--- src/rtl/cd_rs_pkg.sv ---
// Shared Reed-Solomon definitions: GF(2^8) field polynomial, the alpha^j
// constants used by the syndrome engine, and the syndrome FSM states.
`timescale 1ns/1ps
package cd_rs_pkg;

  localparam logic [8:0] GF_POLY = 9'h11D;  // x^8+x^4+x^3+x^2+1

  localparam logic [7:0] ALPHA1 = 8'h02;
  localparam logic [7:0] ALPHA2 = 8'h04;
  localparam logic [7:0] ALPHA3 = 8'h08;

  typedef enum logic [1:0] {
    ST_IDLE  = 2'd0,
    ST_ACCUM = 2'd1,
    ST_HOLD  = 2'd2
  } rs_syn_state_t;

endpackage

--- src/rtl/gf256_mult.sv ---
// Combinational GF(2^8) multiplier, p = a * b mod PRIM_POLY.
`timescale 1ns/1ps
module gf256_mult
  import cd_rs_pkg::*;
#(
  parameter logic [8:0] PRIM_POLY = GF_POLY
) (
  input  logic [7:0] a,
  input  logic [7:0] b,
  output logic [7:0] p
);

  logic [7:0] acc;
  logic [7:0] sh;

  // Shift-and-add: accumulate a*x^i for each set bit of b, reducing as we go.
  always_comb begin
    acc = 8'h00;
    sh  = a;
    for (int i = 0; i < 8; i++) begin
      if (b[i]) acc = acc ^ sh;
      sh = {sh[6:0], 1'b0} ^ (sh[7] ? PRIM_POLY[7:0] : 8'h00);
    end
    p = acc;
  end

endmodule

--- src/rtl/rs_syndrome_calc.sv ---
// Reed-Solomon syndrome calculator: S0..S3 over one N_SYM-byte codeword,
// Horner form, result held until downstream handshake.
// Optional macro RS_SYN_LEN_CHECK_EN: close frames on in_last and flag
// length violations on syn_err. Undefined: close by count, syn_err = 0.
//
// state    | meaning
// ST_IDLE  | no byte of the current codeword accepted yet
// ST_ACCUM | 1..N_SYM-1 bytes accepted, syndromes accumulating
// ST_HOLD  | result presented on syn_*, input stalled
`timescale 1ns/1ps
module rs_syndrome_calc
  import cd_rs_pkg::*;
#(
  parameter int         N_SYM     = 32,
  parameter logic [8:0] PRIM_POLY = GF_POLY
) (
  input  logic        clk,
  input  logic        rst_n,
  input  logic        in_valid,
  output logic        in_ready,
  input  logic [7:0]  in_data,
  input  logic        in_last,
  output logic        syn_valid,
  input  logic        syn_ready,
  output logic [31:0] syn_data,
  output logic        syn_zero,
  output logic        syn_err
);

  localparam logic [7:0] LAST_CNT = 8'(N_SYM - 1);

  rs_syn_state_t state, state_nxt;
  logic [7:0] cnt;
  logic [7:0] s0, s1, s2, s3;
  logic [7:0] m1, m2, m3;
  logic [7:0] s0_nxt, s1_nxt, s2_nxt, s3_nxt;
  logic       accept, first, cnt_end, close, err_nxt, take_syn;

  gf256_mult #(.PRIM_POLY(PRIM_POLY)) u_mul1 (.a(s1), .b(ALPHA1), .p(m1));
  gf256_mult #(.PRIM_POLY(PRIM_POLY)) u_mul2 (.a(s2), .b(ALPHA2), .p(m2));
  gf256_mult #(.PRIM_POLY(PRIM_POLY)) u_mul3 (.a(s3), .b(ALPHA3), .p(m3));

  assign in_ready  = (state != ST_HOLD);
  assign syn_valid = (state == ST_HOLD);
  assign accept    = in_valid && in_ready;
  assign first     = (state == ST_IDLE);
  assign cnt_end   = (cnt == LAST_CNT);
  assign take_syn  = syn_valid && syn_ready;
  assign syn_data  = {s3, s2, s1, s0};

`ifdef RS_SYN_LEN_CHECK_EN
  assign close   = accept && (cnt_end || in_last);
  assign err_nxt = cnt_end ^ in_last;
`else
  logic unused_in_last;
  assign unused_in_last = in_last;
  assign close   = accept && cnt_end;
  assign err_nxt = 1'b0;
`endif

  // Horner step; the first byte of a frame loads directly so no stale state leaks in.
  always_comb begin
    s0_nxt = first ? in_data : (s0 ^ in_data);
    s1_nxt = first ? in_data : (m1 ^ in_data);
    s2_nxt = first ? in_data : (m2 ^ in_data);
    s3_nxt = first ? in_data : (m3 ^ in_data);
  end

  // Next-state logic.
  always_comb begin
    state_nxt = state;
    case (state)
      ST_IDLE:  if (close) state_nxt = ST_HOLD;
                else if (accept) state_nxt = ST_ACCUM;
      ST_ACCUM: if (close) state_nxt = ST_HOLD;
      ST_HOLD:  if (take_syn) state_nxt = ST_IDLE;
      default:  state_nxt = ST_IDLE;
    endcase
  end

  // State register.
  always_ff @(posedge clk or negedge rst_n) begin
    if (!rst_n) state <= ST_IDLE;
    else        state <= state_nxt;
  end

  // Byte counter and syndrome accumulators.
  always_ff @(posedge clk or negedge rst_n) begin
    if (!rst_n) begin
      cnt <= 8'h00;
      s0  <= 8'h00;
      s1  <= 8'h00;
      s2  <= 8'h00;
      s3  <= 8'h00;
    end else if (accept) begin
      cnt <= close ? 8'h00 : cnt + 8'h01;
      s0  <= s0_nxt;
      s1  <= s1_nxt;
      s2  <= s2_nxt;
      s3  <= s3_nxt;
    end
  end

  // Result flags, captured with the closing byte and cleared on handshake.
  always_ff @(posedge clk or negedge rst_n) begin
    if (!rst_n) begin
      syn_zero <= 1'b0;
    end else if (close) begin
      syn_zero <= ((s0_nxt | s1_nxt | s2_nxt | s3_nxt) == 8'h00);
    end else if (take_syn) begin
      syn_zero <= 1'b0;
    end
  end

`ifdef RS_SYN_LEN_CHECK_EN
  // Length-violation flag, same capture/clear timing as syn_zero.
  always_ff @(posedge clk or negedge rst_n) begin
    if (!rst_n)        syn_err <= 1'b0;
    else if (close)    syn_err <= err_nxt;
    else if (take_syn) syn_err <= 1'b0;
  end
`else
  assign syn_err = err_nxt;
`endif

endmodule

--- config.mk ---
export PLATFORM = asap7
export DESIGN_NAME = rs_syndrome_calc
export DESIGN_NICKNAME = d
export VERILOG_FILES = /design/src/rtl/cd_rs_pkg.sv /design/src/rtl/gf256_mult.sv /design/src/rtl/rs_syndrome_calc.sv
export SDC_FILE = /design/constraint.sdc
export NUM_CORES = 1
export LEC_CHECK = 0
export ABC_AREA = 0
export BUFFER_PORTS_ARGS = -buffer_cell BUFx2_ASAP7_75t_R
export CAP_MARGIN = 30
export CELL_PAD_IN_SITES_DETAIL_PLACEMENT = 1
export CELL_PAD_IN_SITES_GLOBAL_PLACEMENT = 2
export CORE_MARGIN = 1.2
export CORE_UTILIZATION = 38
export CORNER = WC
export CTS_CLUSTER_DIAMETER = 50
export DETAILED_ROUTE_END_ITERATION = 8
export GPL_TIMING_DRIVEN = 1
export PLACE_DENSITY_LB_ADDON = 0.3
export SLEW_MARGIN = 20
export SYNTH_ARGS = -nofsm -noshare
export SYNTH_HDL_FRONTEND = slang
export SYNTH_HIERARCHICAL = 1
export SYNTH_MINIMUM_KEEP_SIZE = 0
export SYNTH_SLANG_ARGS = --single-unit
--- constraint.sdc ---
# times in ps, capacitances in fF
create_clock -name clk -period 928 [get_ports clk]
set_clock_uncertainty 15 [all_clocks]
set_input_delay 46.4 -clock clk [delete_from_list [all_inputs] [get_ports clk]]
set_output_delay 46.4 -clock clk [all_outputs]
set_load 5 [all_outputs]
==> summary.md, run 1 <==
| Metric | Value |
|---|---|
| Type of origin of the critical path | flip-flop |
| Reg-to-Reg End | syn_zero |
| Launching point of the worst reg2reg path | s2[7] |
| Most used flip-flop cell after synthesis | DFFASRHQNx1 |
| Synthesized area per cell | approximately 0.12 um2 |
| Antenna Cells | 0 |
| Post-CTS repair timing setup buffer count | 0 |
| Logic depth of the worst setup path including buffers | 12 |
| Ratio of final minimum period to clock period | 0.791 |
| Post-Place Cell Area | around 120 um2 |
| Global-route wire length before repair | approximately 3.6 mm |
| Maximum number of buffers from clock root to sink | 2 |
| Mapped Cells | roughly 880 |
| Area growth from synthesis to layout | 8.46% |
| Height of the chip | just under 20 um |
| Final standard cell utilization of the core | 0.420 |
| Highest-count cells in the layout ignoring fill and taps | XNOR2x2 (155), AND2x2 (148), INVx1 (89) |
| Number of remaining DRC errors | 0 |
| Crit path arrival time | 781 ps |
| Compound-cell area share of the yosys netlist | 0.129 |
| Fraction of the mapped netlist area in simple logic gates | 0.238 |
| Core Rows | 62 |
| Maximum fanout along the worst path | 7 |
| Kind of capture point of the worst setup path | flip-flop |
| Synth warn | 35 |
| Overflow left after global routing | 0 |
| Detail Route M3 WL | 1.10 mm |
| Initial Util | 0.388 |
| Layout fillers | slightly below 2k |
| RePlAce Congestion | ~0.54 |
| Count of final max-slew check failures | 0 |
| Final min period | between 700 and 800 ps |
| Global-route usage over all layers | 0.0733 |
| Crit Path Category | flip-flop to flip-flop |
| Final setup vio count | 0 |
| Via count of the first global-routing pass | ~6.9k |
| Vias per inst | a little over 6 |
| Slowest cell delay on critical path | between 90 and 100 ps |
| Vias after detailed routing | around 7.2k |
| Clock sink count | 43 |
| Synthesis-stage register bit count | 43 |
| Initial detailed-routing violation count | 130 |
| Area used by multi-input combinational logic | about 84 um2 |
| Kind of cell adding the most delay to the critical path | XOR/XNOR gates |
| Insertion delay to the later sink of the worst-skew pair | roughly 87 ps |
| CTS Buf Count | 5 |
| Finished Cell Area | 119 um2 |
| Most common cell after layout, fill and taps aside | XNOR2x2 |
| Adder and majority cell fraction of the synthesized area | 0 |
| Unrepaired setup endpoints after global routing | no |
| Net count, final | between 1k and 1.5k |
| Clk pin slew, worst setup/hold paths | approximately 45 ps |
| Pin count of the biggest net entering global routing | 38 |
| Crit-path slowest cell | DFFASRHQNx1 |
| Cell chosen for the clock root | BUFx4 |
| Depth of the worst register-to-register path | 12 |
| Count of cell types in the netlist | 38 |
| Fraction of final layout cells with drive strength greater than 1 | 0.448 |
| Sequential cell area fraction in the yosys report | 0.148 |
| Critical path, cell by cell | INVx1 -> XNOR2x1 -> XNOR2x2 -> AND2x2 -> XNOR2x2 -> XNOR2x1 -> XNOR2x1 -> XNOR2x2 -> AND4x1 -> OA33x2 -> AND4x1 -> AO31x2 |
| Combinational family with the most area after synthesis | XOR/XNOR gates |
| Post-Syn Area | around 110 um2 |
| Resized Gates After CTS | 0 |
| Synth async-reset ratio | 1.00 |
| Critical path buffers and inverters | 1 |
| Area enclosed by the die boundary | 377 um2 |
| Count of H-tree levels built during CTS | 2 |
| DR pass1 iterations | 4 |
| Result of the run | complete, no violations |
| Cts hold-fix bufs | 5 |
| Routed wire per std cell | slightly below 2 um |
| Final ANT Viol Nets | 0 |
| Overall routed net length | between 2 and 2.5 mm |
| Floorplan Core Area | 284 um2 |
| Die width | around 19 um |
| Final std cells w/o fill | 1162 |
| Length of routed wiring on M2 | around 1.0 mm |
| Data required time at the worst endpoint | between 900 and 1000 ps |
| FF/Latch Area | around 16 um2 |
| HPWL after DPL | around 1.8 mm |
| Wire length on M4 | 94 um |
| Relative slew margins | 0.318 |
| Parity-gate share of the synthesized area counting xor and xnor cells | 0.395 |
| Slew @ Worst Pin | 218 ps |
| Count of buffers from port buffering | 46 |
| Worst reg-to-reg setup slack | approximately 190 ps |
| TritonCTS clock tree | done |
| Max Freq | ~1400 MHz |
| Cell count after placement | about 1.1k |
| Final Hold Violating Endpoints | 0 |
| Max-cap violations | 0 |
| Sum of negative setup slack | 0 ps |
| Path class of the lowest-slack min-delay path | input pin to async pin |
| Ports | 49 |
stage by stage:
stage                     setup slack (ps)  hold slack [ps]
after CTS                              194             3.66
final                                  194            0.867
after global placement                 203             60.8
after floorplan                        211             3.15
after detailed placement               200             61.0
after global routing                   177             2.46
flip-flops by register name, indices dropped and copies added, names as in the netlist:
signal,flops
s1,8
syn_zero,1
s3,8
s0,8
s2,8
cnt,8
state,2
logic make-up (layout without fill, tap and decap cells):
logic type	Yosys count	after routing
AOI/OAI and AO/OA	139	139
xor gates and xnor gates	263	263
buffers and inverters	147	164
DFF	43	43
other	2	139
and+or+nand+nor	290	290
metal layers:
metal  global-route usage  share of wire  up-vias
M1                      -              -     2825
M2                  0.186           0.46     4117
M3                  0.148           0.48      224
M4                0.00896          0.041       29
M5                 0.0115          0.014        2
M6                      0              0        0
M7                      0              0        -
area by class of cell:
cell class | count | area share
multi-input cells | 692 | 0.702
flip-flops and latches | 43 | 0.137
tie cells | 139 | 0.0510
repair buffers | 65 | 0.0398
inverters | 91 | 0.0336
well taps | 124 | 0.0303
clock buffers | 5 | 0.00428
clock inverters | 3 | 0.00244
how the worst max path moves through the flow:
stage	from	to	slack, ps
3_5_place_dp	s2[7]	syn_zero	200
2_1_floorplan	s1[7]	syn_zero	211
6_report	s2[7]	syn_zero	194
5_1_grt	s2[7]	syn_zero	177
3_3_place_gp	s2[7]	syn_zero	203
4_1_cts	s2[7]	syn_zero	194
synth_stat cells, types with 4 or more instances:
cell type      n  area (um2)
AND5x1         9        1.05
OA211x2        8       0.933
XNOR2x1       79        13.8
OR3x1         32        2.80
BUFx2         30        2.19
DFFASRHQNx1   43        16.3
XNOR2x2      155        24.9
BUFx3          8       0.700
NAND2x1       31        2.71
XOR2x2        24        3.85
NOR2x1        24        2.10
AND3x1        25        2.19
OAI21x1       11        1.28
AO21x1        61        5.34
INVx1         89        3.89
AND4x1        11        1.12
BUFx6f        11        1.60
AND2x2       148        12.9
XOR2x1         5       0.875
OA21x2        46        4.69
BUFx12f        4        1.05
AO221x1        7        1.02
worst reg2reg max path, stage by stage, from the launching register on:
cell,delay (ps)
DFFASRHQNx1,95
INVx1,72
XNOR2x1,67
XNOR2x2,74
AND2x2,37
XNOR2x2,42
XNOR2x1,34
XNOR2x1,47
XNOR2x2,52
AND4x1,47
OA33x2,41
AND4x1,52
AO31x2,34
Power of run 1 is not shown: default switching activity piles up to over one toggle a cycle in this logic, so the estimate is an artifact.
==> run 2: changes to the inputs <==
ABC_AREA = 1   (was 0)
CORE_UTILIZATION = 37   (was 38)
clock period = 650 ps   (was 928 ps; I/O delays follow)
==> summary.md, run 2 <==
| Metric | Value |
|---|---|
| Top-count cell post-synth | NAND2x1 |
| Unrepaired setup endpoints after global routing | yes |
| Synth async-reset ratio | 1.00 |
| Post-Syn Area | 137 um2 |
| Share of the synthesized area in the top cell type | 0.208 |
| Insertion delay to the later sink of the worst-skew pair | 87 ps |
| Type of origin of the critical path | flip-flop |
| Dominant cell type by area after synthesis | XOR2x2 |
| Synthesized area per cell | ~0.12 um2 |
| Via count of the first global-routing pass | 8750 |
| Parity-gate share of the synthesized area counting xor and xnor cells | 0.269 |
| Final WS setup | about 17 ps |
| Vias after detailed routing | 9239 |
| Global-route wire length before repair | about 4.6 mm |
| Slew @ Worst Pin | 229 ps |
| Height of the chip | 21.7 um |
| Crit Path Category | flip-flop to flip-flop |
| Kind of cell adding the most delay to the critical path | XOR/XNOR gates |
| Pin count of the biggest net entering global routing | 67 |
| Critical path, cell by cell | INVx3 -> BUFx6f -> NOR2x2 -> OAI21x1 -> AOI21x1 -> OAI21x1 -> XOR2x2 -> XOR2x2 -> XOR2x1 -> XOR2x2 -> AO21x1 -> NOR2x1 -> NAND2x1 -> NOR2x1 -> NAND2x1 -> OAI21x1 |
| Core Rows | 70 |
| Final ANT Viol Nets | 0 |
| Overall routed net length | 2.94 mm |
| Area growth from synthesis to layout | 7.60% |
| Overflow left after global routing | 0 |
| Count of cell types in the netlist | 30 |
| Initial detailed-routing violation count | 93 |
| Crit path arrival time | 681 ps |
| Relative slew margins | 0.286 |
| CTS Buf Count | 5 |
| Critical path buffers and inverters | 2 |
| Adder and majority cell fraction of the synthesized area | 0 |
| Pre-CTS setup slack | -5.52 ps |
| Global-route usage over all layers | 0.0764 |
| Final Hold Violating Endpoints | 0 |
| Kind of capture point of the worst setup path | flip-flop |
| Sequential cell area fraction in the yosys report | 0.119 |
| Top cells by area in the synthesized netlist | XOR2x2 (21%), NAND2x1 (16%), DFFASRHQNx1 (12%) |
| Maximum fanout along the worst path | 9 |
| FF/Latch Area | about 16 um2 |
| Layout fillers | 2435 |
| Routed wire per std cell | 2.02 um |
| Floorplan Core Area | between 300 and 400 um2 |
| TritonCTS clock tree | done |
| Area enclosed by the die boundary | 469 um2 |
| Mapped Cells | approximately 1.2k |
| Compound-cell area share of the yosys netlist | 0.209 |
| Synthesis-stage register bit count | 43 |
| Net count, final | around 1.3k |
| Slowest cell delay on critical path | between 100 and 150 ps |
| Result of the run | complete, no violations |
| Fraction of the mapped netlist area in simple logic gates | 0.316 |
| DR pass1 iterations | 4 |
| Die width | ~22 um |
| Data required time at the worst endpoint | ~700 ps |
| Number of remaining DRC errors | 0 |
| Fraction of final layout cells with drive strength greater than 1 | 0.322 |
| Final min period | about 630 ps |
| Final setup vio count | 0 |
| Count of final max-slew check failures | 0 |
| HPWL after DPL | approximately 2.5 mm |
| Combinational family with the most area after synthesis | simple AND/OR/NAND/NOR gates |
| Highest-count cells in the layout ignoring fill and taps | NAND2x1 (243), XOR2x2 (178), NOR2x1 (136) |
| Most used flip-flop cell after synthesis | DFFASRHQNx1 |
| Clk pin slew, worst setup/hold paths | 44 ps |
| Area used by multi-input combinational logic | around 110 um2 |
| Vias per inst | 6.37 |
| Initial Util | 0.379 |
| Cell chosen for the clock root | BUFx4 |
| Max Freq | about 1600 MHz |
| Crit-path slowest cell | DFFASRHQNx1 |
| Path class of the lowest-slack min-delay path | input pin to async pin |
| Ports | between 40 and 50 |
| Ratio of final minimum period to clock period | 0.974 |
| Maximum number of buffers from clock root to sink | 2 |
| Count of buffers from port buffering | between 40 and 50 |
| Clock sink count | 43 |
| RePlAce Congestion | a little under 0.6 |
| Max-cap violations | 0 |
| Most common cell after layout, fill and taps aside | NAND2x1 |
| Antenna Cells | 0 |
| Count of H-tree levels built during CTS | 2 |
| Synth warn | 35 |
| Top post-synthesis cells by count | NAND2x1 (246), XOR2x2 (178), NOR2x1 (137) |
[run 2: kinds of logic after synthesis]
family | after synthesis
AOI/OAI and AO/OA | 256
other | 2
DFF | 43
buffers and inverters | 192
xor gates and xnor gates | 229
and+or+nand+nor | 465
[run 2: path summary, 6_finish.rpt]
check | start | end | slack, ps | cells after the start
max in group asynchronous | rst_n | s3[0] | 547 | 4
hold reg to reg | cnt[7] | cnt[7] | 94 | 1
min in group clk | in_data[1] | s3[1] | 18 | 4
hold / removal | rst_n | s1[2] | 16 | 4
setup / recovery | s3[7] | syn_zero | 17 | 16
setup reg to reg | s3[7] | syn_zero | 17 | 16
[run 2: what timing repair did]
| item | in CTS | in global routing |
|---|---|---|
| setup endpoints to repair | 1 | 3 |
| setup buffers | 0 | 6 |
| resized for setup | 4 | 10 |
| hold buffers | 7 | 0 |
| pin swaps | 0 | 2 |
| hold endpoints to repair | 24 | 0 |
[run 2: per-layer routing]
layer | vias up | part of all wire | routed length (um) | global-route usage
M1 | 3807 | - | - | -
M2 | 5237 | 0.48 | 1400 | 0.197
M3 | 170 | 0.48 | 1410 | 0.154
M4 | 25 | 0.034 | 100 | 0.0114
M5 | 0 | 0.0065 | 19 | 0.00451
M6 | 0 | 0 | 0 | 0
M7 | - | 0 | 0 | 0
[run 2: metrics by stage]
step / setup TNS (ps) / instance area (um2) / cells / util / hold slack [ps]
2_1_floorplan: -11.2 / 141 / 1261 / - / -10.7
3_3_place_gp: 0 / 145 / 1430 / 0.402 / 51.9
3_5_place_dp: -5.52 / 145 / 1430 / 0.402 / 52.0
4_1_cts: 0 / 147 / 1445 / 0.405 / 16.0
5_1_grt: -5.94 / 148 / 1451 / 0.408 / 16.9
6_report: 0 / 148 / 1451 / 0.408 / 15.9
[run 2: worst min-delay path, stage by stage]
cell and delay [ps]:
BUFx2 19, BUFx2 23, BUFx2 26, BUFx2 74
[run 2: area by class of cell]
type	instances	share of cell area
inverters	129	0.0409
clock inverters	3	0.00197
tie cells	76	0.0225
clock buffers	5	0.00346
flip-flops and latches	43	0.110
well taps	140	0.0276
repair buffers	105	0.0545
multi-input cells	950	0.739
Power of run 2 is left out for the same reason.
